**src/rtl/tx_dpdm.sv**
```systemverilog
// Bus-side USB transmitter: drives SYNC, the NRZI body from tx_nrzi, then EOP (SE0, SE0, J).
// The body length is latched from the request type when the packet is accepted.
module tx_dpdm #(
    parameter int unsigned DATA_BITS   = 88,
    parameter int unsigned HSHAKE_BITS = 8
) (
    input  logic       clk,
    input  logic       rst,
    input  logic       send_data,
    input  logic       send_hshake,
    input  logic       abort,
    input  logic       s_in,
    output logic       start_tx_nrzi,
    output logic       bit_req,
    output logic       end_tx_nrzi,
    output logic [1:0] bus_out,
    output logic       enable,
    output logic       busy,
    output logic       tx_done
);

    localparam logic [1:0] LineJ   = 2'b10;
    localparam logic [1:0] LineK   = 2'b01;
    localparam logic [1:0] LineSe0 = 2'b00;

    localparam logic [6:0] DataLen   = 7'(DATA_BITS);
    localparam logic [6:0] HshakeLen = 7'(HSHAKE_BITS);

    typedef enum logic [2:0] {
        StIdle,
        StSync,
        StSend,
        StEop1,
        StEop2,
        StEop3
    } state_e;

    state_e     state_q, state_d;
    logic [6:0] cnt_q, cnt_d;
    logic [6:0] total_q, total_d;

    always_ff @(posedge clk) begin
        if (rst) begin
            state_q <= StIdle;
            cnt_q   <= 7'd0;
            total_q <= 7'd0;
        end else begin
            state_q <= state_d;
            cnt_q   <= cnt_d;
            total_q <= total_d;
        end
    end

    always_comb begin
        state_d       = state_q;
        cnt_d         = cnt_q;
        total_d       = total_q;
        start_tx_nrzi = 1'b0;
        bit_req       = 1'b0;
        end_tx_nrzi   = 1'b0;
        tx_done       = 1'b0;
        enable        = 1'b0;
        bus_out       = LineJ;

        unique case (state_q)
            StIdle: begin
                if (send_hshake || send_data) begin
                    // Handshake wins when both requests are present.
                    total_d       = send_hshake ? HshakeLen : DataLen;
                    start_tx_nrzi = 1'b1;
                    cnt_d         = 7'd0;
                    state_d       = StSync;
                end
            end
            StSync: begin
                enable  = 1'b1;
                // KJKJKJKK: odd indices are J except the final K at index 7.
                bus_out = (cnt_q[0] && cnt_q != 7'd7) ? LineJ : LineK;
                cnt_d   = cnt_q + 7'd1;
                if (cnt_q == 7'd7) begin
                    cnt_d   = 7'd0;
                    state_d = StSend;
                end
            end
            StSend: begin
                enable  = 1'b1;
                bus_out = s_in ? LineJ : LineK;
                bit_req = 1'b1;
                cnt_d   = cnt_q + 7'd1;
                if (cnt_q == total_q - 7'd1) begin
                    end_tx_nrzi = 1'b1;
                    cnt_d       = 7'd0;
                    state_d     = StEop1;
                end
            end
            StEop1: begin
                enable  = 1'b1;
                bus_out = LineSe0;
                state_d = StEop2;
            end
            StEop2: begin
                enable  = 1'b1;
                bus_out = LineSe0;
                state_d = StEop3;
            end
            StEop3: begin
                enable  = 1'b1;
                bus_out = LineJ;
                tx_done = 1'b1;
                state_d = StIdle;
            end
            default: begin
                state_d = StIdle;
                cnt_d   = 7'd0;
            end
        endcase

        // An aborted packet must not signal completion to either side.
        if (abort) begin
            state_d       = StIdle;
            cnt_d         = 7'd0;
            start_tx_nrzi = 1'b0;
            end_tx_nrzi   = 1'b0;
            tx_done       = 1'b0;
        end
    end

    assign busy = (state_q != StIdle);

endmodule

```
**config.mk**
```make
export PLATFORM = ihp-sg13g2
export DESIGN_NAME = tx_dpdm
export DESIGN_NICKNAME = d
export VERILOG_FILES = /design/src/rtl/tx_dpdm.sv
export SDC_FILE = /design/constraint.sdc
export NUM_CORES = 1
export LEC_CHECK = 0
export BUFFER_PORTS_ARGS = -buffer_cell sg13g2_buf_4
export CORE_MARGIN = 30
export CORE_UTILIZATION = 30
export DETAILED_ROUTE_END_ITERATION = 10
export PLACE_DENSITY = 0.49
export SLEW_MARGIN = 5
export SYNTH_ARGS = -nofsm -noshare
export SYNTH_HDL_FRONTEND = slang
export SYNTH_SLANG_ARGS = --single-unit
export TNS_END_PERCENT = 5
```
**constraint.sdc**
```tcl
create_clock -name clk -period 1.3 [get_ports clk]
set_input_delay 0.065 -clock clk [delete_from_list [all_inputs] [get_ports clk]]
set_output_delay 0.065 -clock clk [all_outputs]
set_load 0.05 [all_outputs]
```
**ihp-sg13g2_excerpts/config.mk**
```make
# Excerpt of ihp-sg13g2/config.mk
# A value set with ?= is a default, which the design's own settings replace.
export DONT_USE_CELLS += \
sg13g2_lgcp_1 \
sg13g2_sighold \
sg13g2_slgcp_1 \
sg13g2_dfrbp_2
export MIN_ROUTING_LAYER    ?= Metal2
export MAX_ROUTING_LAYER    ?= Metal5
```
**ihp-sg13g2_excerpts/tech.lef**
```lef
# Excerpt of ihp-sg13g2/lef/sg13g2_tech.lef
LAYER Metal1
  TYPE ROUTING ;
  DIRECTION HORIZONTAL ;
  PITCH 0.42 ;
  WIDTH 0.16 ;
END Metal1
LAYER Metal2
  TYPE ROUTING ;
  DIRECTION VERTICAL ;
  PITCH 0.48 ;
  WIDTH 0.20 ;
END Metal2
LAYER Metal3
  TYPE ROUTING ;
  DIRECTION HORIZONTAL ;
  PITCH 0.42 ;
  WIDTH 0.20 ;
END Metal3
LAYER Metal4
  TYPE ROUTING ;
  DIRECTION VERTICAL ;
  PITCH 0.48 ;
  WIDTH 0.20 ;
END Metal4
LAYER Metal5
  TYPE ROUTING ;
  DIRECTION HORIZONTAL ;
  PITCH 0.42 ;
  WIDTH 0.20 ;
END Metal5
# Excerpt of ihp-sg13g2/lef/sg13g2_stdcell.lef
SITE CoreSite
  CLASS CORE ;
  SIZE 0.48 BY 3.78 ;
END CoreSite
```
**ihp-sg13g2_excerpts/setRC.tcl**
```tcl
# Excerpt of ihp-sg13g2/setRC.tcl
# Resistance in kohm and capacitance in pF, per um of wire. Final timing uses extracted values instead.
set_layer_rc -layer Metal2 -resistance 2.53519E-03 -capacitance 1.69121E-04
set_layer_rc -layer Metal3 -resistance 1.54329E-03 -capacitance 1.82832E-04
set_layer_rc -layer Metal4 -resistance 6.31424E-04 -capacitance 1.66454E-04
set_layer_rc -layer Metal5 -resistance 6.84051E-04 -capacitance 8.57431E-05
set_wire_rc -signal -resistance 2.07259E-03 -capacitance 1.73072E-04
set_wire_rc -clock -resistance 2.48603E-03 -capacitance 1.44812E-04
```
**ihp-sg13g2_excerpts/cells.lib**
```liberty
/* Parts of the Liberty data used for synthesis and timing (excerpt, values as in the source). It
   holds, for a selection of cell families, the type with the most instances after synthesis (run
   1). Some cells of the worst setup path after layout (run 1) are included. Delay tables are given
   for some arcs of that path, cut to the rows and columns near its slews and loads. Where several
   tables fit an arc's edges, the slowest sets its delay; tables that set no delay on this path are
   left out. Further tables are examples, with their first few index points only. Everything else is
   left out. */
/* ihp-sg13g2/lib/sg13g2_stdcell_typ_1p20V_25C.lib */
library (sg13g2_stdcell_typ_1p20V_25C) {
  delay_model : table_lookup;
  capacitive_load_unit (1,pf);
  leakage_power_unit : "1pW";
  time_unit : "1ns";
  voltage_unit : "1V";
  input_threshold_pct_fall : 50;
  input_threshold_pct_rise : 50;
  nom_temperature : 25;
  nom_voltage : 1.2;
  output_threshold_pct_fall : 50;
  output_threshold_pct_rise : 50;
  slew_lower_threshold_pct_fall : 20;
  slew_lower_threshold_pct_rise : 20;
  slew_upper_threshold_pct_fall : 80;
  slew_upper_threshold_pct_rise : 80;
  operating_conditions (sg13g2_stdcell_typ_1p20V_25C) {
    process : 1;
    temperature : 25;
    voltage : 1.2;
  }
  lu_table_template (TIMING_DELAY_7x7ds1) {
    variable_1 : input_net_transition;
    variable_2 : total_output_net_capacitance;
  }
  power_lut_template (passive_POWER_7x1ds1) {
    variable_1 : input_transition_time;
  }
  cell (sg13g2_a22oi_1) {
    area : 10.8486;
    pin (Y) {
      direction : "output";
      function : "!((A1*A2)+(B1*B2))";
      timing () {
        related_pin : "A2";
        timing_sense : negative_unate;
        timing_type : combinational;
        when : "(A1 * B1)";
        cell_fall (TIMING_DELAY_7x7ds1) {
          index_1 ("0.0186, 0.0966");
          index_2 ("0.001, 0.0234, 0.039");
          values ( \
            "0.0483823, 0.143352, 0.207556", \
            "0.0785711, 0.180684, 0.24529" \
          );
        }
      }
    }
    pin (A1) {
      direction : "input";
      capacitance : 0.00310361;
      rise_capacitance : 0.00308057;
      fall_capacitance : 0.00312665;
    }
    pin (A2) {
      direction : "input";
      capacitance : 0.00309569;
      rise_capacitance : 0.00314706;
      fall_capacitance : 0.00304433;
    }
    pin (B1) {
      direction : "input";
      capacitance : 0.00303787;
      rise_capacitance : 0.00317505;
      fall_capacitance : 0.0029007;
    }
    pin (B2) {
      direction : "input";
      capacitance : 0.00301539;
      rise_capacitance : 0.00307879;
      fall_capacitance : 0.002952;
    }
  }
  cell (sg13g2_and2_2) {
    area : 10.8864;
    pin (X) {
      direction : "output";
      function : "(A*B)";
      timing () {
        related_pin : "B";
        timing_sense : positive_unate;
        timing_type : combinational;
        cell_rise (TIMING_DELAY_7x7ds1) {
          index_1 ("0.0186, 0.0966");
          index_2 ("0.001, 0.0468");
          values ( \
            "0.0863817, 0.164218", \
            "0.119986, 0.198528" \
          );
        }
      }
    }
    pin (A) {
      direction : "input";
      capacitance : 0.00253864;
      rise_capacitance : 0.00254264;
      fall_capacitance : 0.00253463;
    }
    pin (B) {
      direction : "input";
      capacitance : 0.00255322;
      rise_capacitance : 0.00261141;
      fall_capacitance : 0.00249503;
    }
  }
  cell (sg13g2_and3_1) {
    area : 12.7008;
    cell_leakage_power : 146.662;
    pin (X) {
      direction : "output";
      function : "(A*B*C)";
    }
    pin (A) {
      direction : "input";
      capacitance : 0.00253572;
      rise_capacitance : 0.0025286;
      fall_capacitance : 0.00254283;
    }
    pin (B) {
      direction : "input";
      capacitance : 0.00251441;
      rise_capacitance : 0.00255653;
      fall_capacitance : 0.00247229;
    }
    pin (C) {
      direction : "input";
      capacitance : 0.00252248;
      rise_capacitance : 0.00257661;
      fall_capacitance : 0.00246835;
    }
  }
  cell (sg13g2_dfrbpq_1) {
    area : 48.9888;
    cell_leakage_power : 510.516;
    pin (Q) {
      direction : "output";
      function : "IQ";
    }
    pin (CLK) {
      direction : "input";
      capacitance : 0.00276968;
      rise_capacitance : 0.00296935;
      fall_capacitance : 0.00253673;
      internal_power () {
        rise_power (passive_POWER_7x1ds1) {
          index_1 ("0.0186, 0.0966, 0.174");
          values ( \
            "0.0110468, 0.0106605, 0.0106869" \
          );
        }
      }
    }
    pin (D) {
      direction : "input";
      capacitance : 0.00141962;
      rise_capacitance : 0.00140953;
      fall_capacitance : 0.00142972;
    }
    pin (RESET_B) {
      direction : "input";
      capacitance : 0.00508666;
      rise_capacitance : 0.00509659;
      fall_capacitance : 0.00507838;
    }
    ff (IQ,IQN) {
      clear : "RESET_B'";
      clocked_on : "CLK";
      next_state : "D";
    }
  }
  cell (sg13g2_inv_1) {
    area : 5.4432;
    cell_leakage_power : 63.0032;
    pin (Y) {
      direction : "output";
      function : "!(A)";
    }
    pin (A) {
      direction : "input";
      capacitance : 0.00286745;
      rise_capacitance : 0.0029192;
      fall_capacitance : 0.00281571;
    }
  }
  cell (sg13g2_mux2_1) {
    area : 18.144;
    pin (X) {
      direction : "output";
      function : "(!S*A0)+(S*A1)";
      timing () {
        related_pin : "A1";
        timing_sense : positive_unate;
        timing_type : combinational;
        cell_fall (TIMING_DELAY_7x7ds1) {
          index_1 ("0.0186, 0.0966");
          index_2 ("0.001, 0.0234");
          values ( \
            "0.0969935, 0.171768", \
            "0.128675, 0.204437" \
          );
        }
      }
    }
    pin (A0) {
      direction : "input";
      capacitance : 0.00278055;
      rise_capacitance : 0.00282301;
      fall_capacitance : 0.00273808;
    }
    pin (A1) {
      direction : "input";
      capacitance : 0.00288461;
      rise_capacitance : 0.0029269;
      fall_capacitance : 0.00284232;
    }
    pin (S) {
      direction : "input";
      capacitance : 0.00505031;
      rise_capacitance : 0.00509659;
      fall_capacitance : 0.00500403;
    }
  }
  cell (sg13g2_nand2b_1) {
    area : 9.072;
    cell_leakage_power : 128.618;
    pin (Y) {
      direction : "output";
      function : "!(!A_N*B)";
      timing () {
        related_pin : "A_N";
        timing_sense : positive_unate;
        timing_type : combinational;
        cell_rise (TIMING_DELAY_7x7ds1) {
          index_1 ("0.0186, 0.0966");
          index_2 ("0.001, 0.0234");
          values ( \
            "0.0520899, 0.117563", \
            "0.0854411, 0.151485" \
          );
        }
      }
    }
    pin (A_N) {
      direction : "input";
      capacitance : 0.00224218;
      rise_capacitance : 0.0022721;
      fall_capacitance : 0.00221226;
    }
    pin (B) {
      direction : "input";
      capacitance : 0.00302537;
      rise_capacitance : 0.00314371;
      fall_capacitance : 0.00290704;
    }
  }
  cell (sg13g2_nor2_1) {
    area : 7.2576;
    cell_leakage_power : 82.9235;
    pin (Y) {
      direction : "output";
      function : "!(A+B)";
    }
    pin (A) {
      direction : "input";
      capacitance : 0.00304068;
      rise_capacitance : 0.00301218;
      fall_capacitance : 0.00306918;
    }
    pin (B) {
      direction : "input";
      capacitance : 0.00291906;
      rise_capacitance : 0.00299277;
      fall_capacitance : 0.00284534;
    }
  }
}
```
# == Word level (Yosys, flattened, before mapping) ==
# Cells that the tools add are included.
# totals
ff_bits,17
out_inout_bits,8
wordCells,50
# op_classes
add_sub_neg,2
n_eq_ne,11
mux,22
n_bitwise,1
reduce_logical,11
# op_table
operator,n
$mux 7,4
$pmux 7 s4,1
$pmux 3 s5,1
$mux 1,10
$mux 3,3
$add 7x1->7 const B,1
$eq 7x3->1 const B,1
$eq 7x7->1,1
$ne 7x3->1 const B,1
$sub 7x1->7 const B,1
$eq 3x2->1 const B,2
$eq 3x3->1 const B,2
$ne 2x2->1 const B,3
$pmux 2 s3,1
$reduce_or 5->1,1
$mux 2,2
$reduce_and 2->1,2
$reduce_or 2->1,2
$eq 3x1->1 const B,1
$logic_not 3->1,1
$reduce_and 3->1,1
$reduce_bool 3->1,1
$reduce_or 3->1,1
$logic_and 1x1->1,1
2 further kinds,2

# == Logic depth before layout (Yosys ltp) ==
# Gate-level depths: netlist (run 1).
# depth
word_depth,5
ltp_mapped,7
ltp_nobuf,5

# == Least setup slack after synthesis (run 1) ==
# OpenSTA, ideal clock, no wires.
# synth_path
path_type,reg-to-output
from,register cnt_q[4]
to,output end_tx_nrzi
arrival_ps,1165
slack_ps,70
path_stages_with_launch,6
n_path_buf,0
cell_sequence,dfrbpq_1 -> nor4_1 -> a21oi_1 -> a221oi_1 -> inv_1 -> nor3_1
# synth_between
elab_chain_len,4
# synth_lines
element,line,rtl
from (decl),39,"logic [6:0] cnt_q, cnt_d;"
from (signal assigned),49,cnt_q <= cnt_d;
$eq 7x7->1,90,if (cnt_q == total_q - 7'd1) begin
$mux 1,90,
$mux 1,65,unique case (state_q)
$mux 1,119,if (abort) begin
to (decl),15,"output logic end_tx_nrzi,"
# No other way between the ends.

# == Worst setup path in the final report (run 1) ==
# layout_path
from,register cnt_q[1]
to,output bus_out[1]
# layout_between
elab_chain_len,4
# layout_lines
element,line,rtl
$ne 7x3->1,78,bus_out = (cnt_q[0] && cnt_q != 7'd7) ? LineJ : LineK;
$logic_and 1x1->1,78,
$mux 2,78,
$pmux 2 s3,65,
to (decl),16,"output logic [1:0] bus_out,"
# No other way between the ends.

# == Cells and area after synthesis (run 1), for the excerpt's cell types ==
# synth_cell_usage
cell_type,n,area_um2
nor2_1,13,94.3
dfrbpq_1,12,587.9
inv_1,9,49.0
nand2b_1,6,54.4
and3_1,5,63.5
a22oi_1,3,32.5
mux2_1,1,18.1
other types (22),59,644.1
total,108,1543.9

# == Worst setup path after layout (run 1), arc by arc ==
# Extracted parasitics: loads include the wires, and delays are computed at the effective capacitance, not at the whole load.
# layout_path_start
path_type,reg-to-output
launch_clock_arrival_ns,0.1696
# layout_path_arcs
cell_type,arc,edge_in_out,input_wire_delay_ns,input_transition_ns,load_cap_pF,arc_delay_ns
dfrbpq_1,CLK->Q,rise->rise,0.0000,0.0447,0.0184,0.2196
and3_2,B->X,rise->rise,0.0001,0.0823,0.0209,0.1863
and2_2,B->X,rise->rise,0.0004,0.0668,0.0177,0.1354
nand2b_1,A_N->Y,rise->rise,0.0004,0.0540,0.0100,0.0936
a22oi_1,A2->Y,rise->fall,0.0001,0.0588,0.0060,0.0861
mux2_1,A1->X,fall->fall,0.0001,0.0758,0.0054,0.1351
buf_4,A->X,fall->fall,0.0000,0.0419,0.0552,0.1105
# layout_path_end
arrival_ns,1.1386
required_ns,1.2350
slack_ns,0.0964

==> results of run 1 <==
## cell usage in the layout, fill, tap and decap left out, types with 2 or more instances in the layout
cell type / n
nor2_1: 13
nor4_1: 4
a21oi_1: 5
nand3b_1: 2
a21o_1: 2
dfrbpq_2: 4
xnor2_1: 2
a221oi_1: 3
and3_1: 4
nand2_1: 6
nand2b_1: 6
tiehi: 12
o21ai_1: 4
nor3_1: 3
buf_1: 8
nor2b_1: 7
a22oi_1: 3
xor2_1: 4
dfrbpq_1: 8
inv_1: 9
and2_1: 2
buf_4: 16
nand3_1: 3
## per-layer routing
metal,wire [µm],share of wire [%]
Metal5,0,0
Metal4,35,1.1
Metal3,1180,38
Metal2,1890,61
## synth_stat cells
master,n
a21oi_1,5
or2_2,1
buf_8,2
nand2b_1,6
nand3b_1,2
nor3_1,3
buf_2,1
nor2_1,13
dfrbpq_1,12
or2_1,1
and2_1,3
nand2_1,6
xnor2_1,2
xor2_1,4
or4_1,1
nand4_1,1
a21o_1,2
a221oi_1,3
inv_1,9
o21ai_1,4
buf_4,1
and3_1,5
a22oi_1,3
nand3_1,3
mux2_1,1
tiehi,1
and4_1,1
nor2b_1,7
nor4_1,5
## logic make-up (layout without fill, tap and decap cells)
logic type,Yosys count,in the layout,synth area share (%)
flip-flops,12,12,38.1
AO/OA/AOI/OAI,17,17,11.9
other,1,12,0.470
multiplexers,1,1,1.18
buffers and inverters,13,33,7.76
AND/OR/NAND/NOR,58,58,35.0
XOR/XNOR,6,6,5.64
## power by group through the flow
| stage | logic, W | registers [W] | clock network (W) |
|---|---|---|---|
| 2_1_floorplan | 0.0000723 | 0.000518 | 0 |
| 3_3_place_gp | 0.000102 | 0.000521 | 0 |
| 3_5_place_dp | 0.000101 | 0.000521 | 0 |
| 4_1_cts | 0.000102 | 0.000514 | 0.000178 |
| 5_1_grt | 0.000111 | 0.000515 | 0.000190 |
| 6_report | 0.000101 | 0.000515 | 0.000169 |
## worst max-delay path, cell delays in order, from the launching register on
cell	delay, ps
dfrbpq_1	220
and3_2	190
and2_2	140
nand2b_1	90
a22oi_1	90
mux2_1	140
buf_4	110
## worst max-delay path by stage
stage | slack, ps | start | cells past startpoint | end
floorplan | 70 | cnt_q[4] | 5 | end_tx_nrzi
global placement | 200 | cnt_q[4] | 6 | bus_out[1]
detailed placement | 190 | cnt_q[4] | 6 | bus_out[1]
CTS | -20 | cnt_q[4] | 6 | end_tx_nrzi
global route | 4 | cnt_q[1] | 6 | bus_out[1]
finish | 100 | cnt_q[1] | 6 | bus_out[1]
## flip-flops by register name, indices dropped and copies added, names as in the netlist
| signal | count |
|---|---|
| cnt_q | 7 |
| state_q | 3 |
| total_q | 2 |
## final cells by class
type                            count  area, µm²
Sequential cell                    12        595
Multi-Input combinational cell     82        842
Clock buffer                        3       43.5
Inverter                            9       49.0
Timing Repair Buffer               21        247
Fill cell                         337       2970
Tie cell                           12       87.1
## through the flow
step,area [µm²],util [%],power (W),hold WS (ps),setup TNS (ps)
after floorplan,1620,-,0.000591,118,0
after global placement,1760,36.5,0.000623,206,0
after detailed placement,1760,36.5,0.000623,207,0
after CTS,1810,37.4,0.000793,13.6,-19.8
after global routing,1860,38.6,0.000816,15.3,0
final,1860,38.6,0.000785,21.3,0
## what timing repair did
action	CTS	global route
hold endpoints to repair	0	0
setup buffers	0	5
gates resized for setup	1	6
pin swaps	0	2
setup endpoints to repair	2	3
==> impl_metrics.ini, run 1 <==
[clock_tree]
clk_path_buf_depth = 2
clk_pin_slew_ps = 50
cts_tree = done
ctsHoldBuffers = 0
cts-buffers-inserted = 3
htree_levels = 1
clk_latency_ps = 170
cts_sinks = 12
cts.root.buffer_cell = buf_4

[critical_path]
critPathCaptureType = primary output
required_ps = 1240
startpoint_type = flip-flop
crit_fanout = 4
rr_worst_depth = 6
rrSetupSlack_ps = 190
r2r-start = state_q[1]
critPathKind = flip-flop to primary output
r2r-end = cnt_q[6]
critPathArrivalTime_ps = 1140

[global_routing]
grt_pass1_wl_um = 5090
grt_use_total_pct = 2.59
antenna_found_initial = 0
grt_max_degree = 9
grt_overflow_total = 0
grt_util_metal4_pct = 0
metal2_usage_pct = 7.28
grt_use_metal3_pct = 3.52
grt.busiest_layer = Metal2
first_global_vias = 800

[detailed_routing]
drt_iter0_drc = 48
drtAntennaViolNets = 0
num_vias = 758
routedWlPerCell_um = 22.4
wl_um = 3110
drc = 0
via_per_inst = 5.45
drt-pass1-iter-count = 4

[power]
combPwrFrac_pct = 12.9
p_sw_share_pct = 19.1
ir_drop_v = 0.00183
leakage_nw = 189
clock_power_share_pct = 21.5
power_switching_w = 0.000150
p_per_area_nw_per_um2 = 421
p_seq_share_pct = 65.7
p_int_w = 0.000634

[timing]
fmax_mhz = 831
drv_fanout = 0
finalSetupViolations = 0
fin_crit_sh_pct = 92.6
finalHoldViolations = 0
min_period_ps = 1200
max_slew.worst_pin.slew_ps = 220
final_max_slew_viol_count = 0
finalClockSkew_ps = 4.18
worst_slack_ps = 96.4
relSlewSlack_pct = 91.2
rsz0062_at_grt = false

[run_status]
status = complete, no violations

[worst_hold_path]
min_from = rst
holdPathStages = 2
hold_path.class = primary input to flip-flop
holdPathEnd = total_q[3]

[placed_design]
place_ws_ps = 186
place_inst = 131
dp_hpwl_um = 2520
globalplace.congestion = 0.473
portBuffers = 13

[yosys]
synthTopCellsByArea = dfrbpq_1 38%, nor2_1 6.1%, and3_1 4.1%
ys_seq_elements = 12
netlist_area_um2 = 1540
synth_top_cell_area_share_pct = 38.1
ys_warn_count = 1
avgSynthCellArea_um2 = 14.3
yosys.area.top_type = dfrbpq_1
seq_area_frac_synth_pct = 38.1
synth_cells = 108
ys_types = 29

[layout]
nets = 147
drive_gt1_share_pct = 17.3
antenna_cells = 0
area_growth_pct = 20.7
instances_no_fill = 139

[die]
io_pins = 14
die_x_um = 132
start_util_pct = 31.9
die_height_um = 132
nWellTaps = 0
die_area_um2 = 17400
coreArea_um2 = 4830
rows = 18

[run]
cap_violations = 0
Note: power is estimated with default switching activity, not from simulation.
==> inputs of run 2 (changes only) <==
CTS_BUF_LIST = sg13g2_buf_16   (was not set)
==> run 2 against run 1 <==
Compared with the run above:
- flip-flop and latch count did not move
- critical endpoint unchanged
- critical path type unchanged
- routed wire length rose by 0.19%
- final cell count fell by 2.9%
- non-clock buffer count fell by 4
==> impl_metrics.ini, run 2 (same netlist as run 1, synthesis figures left out) <==
[global_routing]
metal2_usage_pct = 7.33
grt_use_total_pct = 2.68
grt_max_degree = 9
grt_use_metal3_pct = 3.80
grt_overflow_total = 0
grt.busiest_layer = Metal2
grt_util_metal4_pct = 0
antenna_found_initial = 0
first_global_vias = 830
grt_pass1_wl_um = 5210

[worst_hold_path]
min_from = rst
hold_path.class = primary input to flip-flop
holdPathEnd = total_q[3]
holdPathStages = 2

[critical_path]
worst_path_largest_cell_delay_ps = 230
startpoint_type = flip-flop
r2r-end = cnt_q[6]
r2r-start = state_q[1]
critPathArrivalTime_ps = 1130
crit_fanout = 6
required_ps = 1240
crit_slowest_cell = dfrbpq_1
rrSetupSlack_ps = 190
critPathCaptureType = primary output
rr_worst_depth = 6
path_cells = and3_2 -> and2_2 -> nand2b_1 -> a22oi_1 -> mux2_1 -> buf_4
critPathKind = flip-flop to primary output

[timing]
setup-tns-final_ps = 0
final_max_slew_viol_count = 0
relSlewSlack_pct = 91.2
worst_slack_ps = 110
finalClockSkew_ps = 1.33
fmax_mhz = 840
rsz0062_at_grt = false
fin_crit_sh_pct = 91.6
finalHoldViolations = 0
whs_ps = 79.4
drv_fanout = 0
max_slew.worst_pin.slew_ps = 220
finalSetupViolations = 0
min_period_ps = 1190

[run]
cap_violations = 0

[detailed_routing]
drt_iter0_drc = 51
drtAntennaViolNets = 0
num_vias = 763
via_per_inst = 5.65
drt-pass1-iter-count = 4
drc = 0
wl_um = 3110
routedWlPerCell_um = 23.1

[die]
nWellTaps = 0
coreArea_um2 = 4830
die_height_um = 132
io_pins = 14
rows = 18
die_area_um2 = 17400
start_util_pct = 31.9
die_x_um = 132

[clock_tree]
cts-buffers-inserted = 3
cts.root.buffer_cell = buf_16
clk_latency_ps = 120
cts_tree = done
clk_pin_slew_ps = 20
cts_sinks = 12
ctsHoldBuffers = 0
clk_path_buf_depth = 2
htree_levels = 1

[placed_design]
portBuffers = 13
place_ws_ps = 186
dp_hpwl_um = 2520
globalplace.congestion = 0.473

[layout]
largest_reg_flops = 7
top_regs = cnt_q: 7 flops, state_q: 3 flops, total_q: 2 flops
regMostFlops = cnt_q
num-fill-cells = 329
multi_input_area_um2 = 831
area_growth_pct = 23.7
antenna_cells = 0
mostFrequentLayoutCells = 13 x nor2_1, 13 x buf_4, 12 x tiehi
nets = 143
drive_gt1_share_pct = 14.8
regArea_um2 = 590

[power]
ir_drop_v = 0.00189
p_per_area_nw_per_um2 = 559
leakage_nw = 189

[run_status]
status = complete, no violations
==> run 2: cell types whose count changed in the layout (fill, tap and decap cells not counted), sizes merged <==
cell,delta
buf,-4
==> run 2: repair_timing <==
| item | in CTS | in global routing |
|---|---|---|
| setup endpoints to repair | 0 | 2 |
| resized for setup | 0 | 3 |
| setup buffers | 0 | 1 |
==> run 2: routing by layer <==
layer / wire (µm) / vias to the layer above
Metal5: 0 / -
Metal4: 49 / 0
Metal3: 1200 / 12
Metal2: 1860 / 328
Metal1: - / 423
==> run 2: cell type report <==
type,instances,share of cell area (%)
tie cells,12,4.56
flip-flops and latches,12,30.9
clock buffers,3,7.12
repair buffers,17,11.4
multi-input cells,82,43.5
inverters,9,2.56
==> run 2: worst max-delay path, delay by kind of cell, from the launching register on <==
kind,cells,cell delay (ps)
simple gates,3,430
flops,1,230
mux,1,140
buf+inv,1,110
compound gates,1,90
==> run 2: power breakdown <==
part           internal, W  switching [W]  total (W)
clock network     0.000336       0.000114   0.000450
registers         0.000511     0.00000663   0.000518
logic            0.0000407      0.0000602   0.000101
total             0.000888       0.000181    0.00107
==> run 2: worst max-delay path by stage <==
stage / startpoint / endpoint / slack (ps) / cells past startpoint
after floorplan: cnt_q[4] / end_tx_nrzi / 70 / 5
after global placement: cnt_q[4] / bus_out[1] / 200 / 6
after detailed placement: cnt_q[4] / bus_out[1] / 190 / 6
after CTS: cnt_q[4] / end_tx_nrzi / 10 / 6
after global routing: cnt_q[4] / bus_out[1] / 10 / 6
final: cnt_q[0] / bus_out[1] / 110 / 6
==> run 2: through the flow <==
stage	area, µm²	utilization (%)	cells	total power, W
after CTS	1900	39.3	134	0.00108
after floorplan	1620	-	119	0.000591
after detailed placement	1760	36.5	131	0.000623
final	1910	39.5	135	0.00107
after global routing	1910	39.5	135	0.00110
after global placement	1760	36.5	131	0.000623
==> inputs of run 3 (changes only) <==
CORE_MARGIN = 25   (was 30)
PLACE_DENSITY = not set   (was 0.49)
REMOVE_ABC_BUFFERS = 1   (was not set)
==> run 3 against run 2 <==
Compared with the run above:
- cell area grew 1.0%
- final cell count grew 1.5%
- hold slack gained 1.2 ps
- critical endpoint is now end_tx_nrzi
==> impl_metrics.ini, run 3 (same netlist as run 1, synthesis figures left out) <==
[detailed_routing]
drc = 0
drt-pass1-iter-count = 4
drt_iter0_drc = 85
drtAntennaViolNets = 0
num_vias = 811
routedWlPerCell_um = 21.1
via_per_inst = 5.92
wl_um = 2890

[timing]
finalHoldViolations = 0
finalClockSkew_ps = 1.36
min_period_ps = 1240
fin_crit_sh_pct = 95.6
setup-tns-final_ps = 0
relSlewSlack_pct = 91.7
fmax_mhz = 805
drv_fanout = 0
finalSetupViolations = 0
final_max_slew_viol_count = 0
max_slew.worst_pin.slew_ps = 208

[critical_path]
critPathArrivalTime_ps = 1180
rrSetupSlack_ps = 200
critPathKind = flip-flop to primary output
critPathCaptureType = primary output
startpoint_type = flip-flop
crit_fanout = 6
required_ps = 1240

[power]
p_int_w = 0.000888
ir_drop_v = 0.00138
p_sw_share_pct = 16.9
combPwrFrac_pct = 9.5
power_w = 0.00107
p_per_area_nw_per_um2 = 554
power_switching_w = 0.000181
leakage_nw = 189
p_seq_share_pct = 48.5
clock_power_share_pct = 42.0

[global_routing]
grt_pass1_wl_um = 4760
grt_max_degree = 9
first_global_vias = 785
antenna_found_initial = 0
grt_overflow_total = 0
grt_use_total_pct = 2.98

[clock_tree]
htree_levels = 1
cts.root.buffer_cell = buf_16
cts_tree = done
clk_path_buf_depth = 2
cts_sinks = 12
clk_pin_slew_ps = 20
cts-buffers-inserted = 3
clk_latency_ps = 120

[die]
die_area_um2 = 14800
die_height_um = 122
io_pins = 14
die_x_um = 122
nWellTaps = 0
start_util_pct = 31.9
rows = 18
coreArea_um2 = 4830

[placed_design]
globalplace.congestion = 0.468
dp_hpwl_um = 2260
portBuffers = 13

[layout]
mostFrequentLayoutCells = 13 x nor2_1, 13 x buf_4, 12 x tiehi
largest_reg_flops = 7
area_growth_pct = 25.0
drive_gt1_share_pct = 13.9
top_regs = cnt_q: 7 flops, state_q: 3 flops, total_q: 2 flops
regMostFlops = cnt_q
nets = 145
antenna_cells = 0

[run]
cap_violations = 0

[run_status]
status = complete, no violations

[worst_hold_path]
hold_path.class = primary input to flip-flop
run 3: final cells by class:
class | instances | area (µm²)
sequential | 12 | 590
fill | 321 | 2900
inverter | 9 | 49.0
multi-input combinational | 82 | 836
tie | 12 | 87.1
timing repair buffer | 19 | 232
clock buffer | 3 | 136
run 3: repair_timing:
item,in CTS,in global routing
hold buffers,0,0
hold endpoints to repair,0,0
setup buffers,0,1
resized for setup,0,2
endpoints found under the setup margin,0,2
run 3: critical path: stages, from the launching register on:
cell and delay (ps):
dfrbpq_1 230, nor4_1 170, a21oi_1 60, a221oi_1 230, inv_1 90, nor3_2 110
buf_4 170
run 3: power groups by stage:
stage	clock (W)	sequential (W)	combinational, W
4_1_cts	0.000455	0.000518	0.000101
5_1_grt	0.000471	0.000519	0.000112
2_1_floorplan	0	0.000520	0.0000633
3_3_place_gp	0	0.000522	0.000100
3_5_place_dp	0	0.000522	0.000101
6_report	0.000449	0.000518	0.000102
run 3: stage by stage:
step | instance area [µm²] | hold WS (ps) | worst slack, ps | util (%) | instances
2_1_floorplan | 1550 | 118 | 70.1 | - | 115
3_3_place_gp | 1780 | 204 | 153 | 36.8 | 133
3_5_place_dp | 1780 | 209 | 161 | 36.8 | 133
4_1_cts | 1910 | 76.3 | 18.8 | 39.6 | 136
5_1_grt | 1930 | 85.3 | -44.5 | 39.9 | 137
6_report | 1930 | 80.6 | 57.6 | 39.9 | 137
run 3: layer usage:
layer / vias to the layer above / wire length, µm / track usage [%]
Metal3: 22 / 1180 / 4.22
Metal1: 428 / - / -
Metal2: 361 / 1630 / 8.18
Metal5: - / 0 / 0
Metal4: 0 / 80 / 0
run 3: path summary, 6_finish.rpt:
kind,start,to,cells past startpoint
hold / removal,rst,total_q[3],2
setup / recovery,cnt_q[6],end_tx_nrzi,6
setup reg to reg,cnt_q[6],cnt_q[6],6
hold reg to reg,total_q[3],total_q[3],2
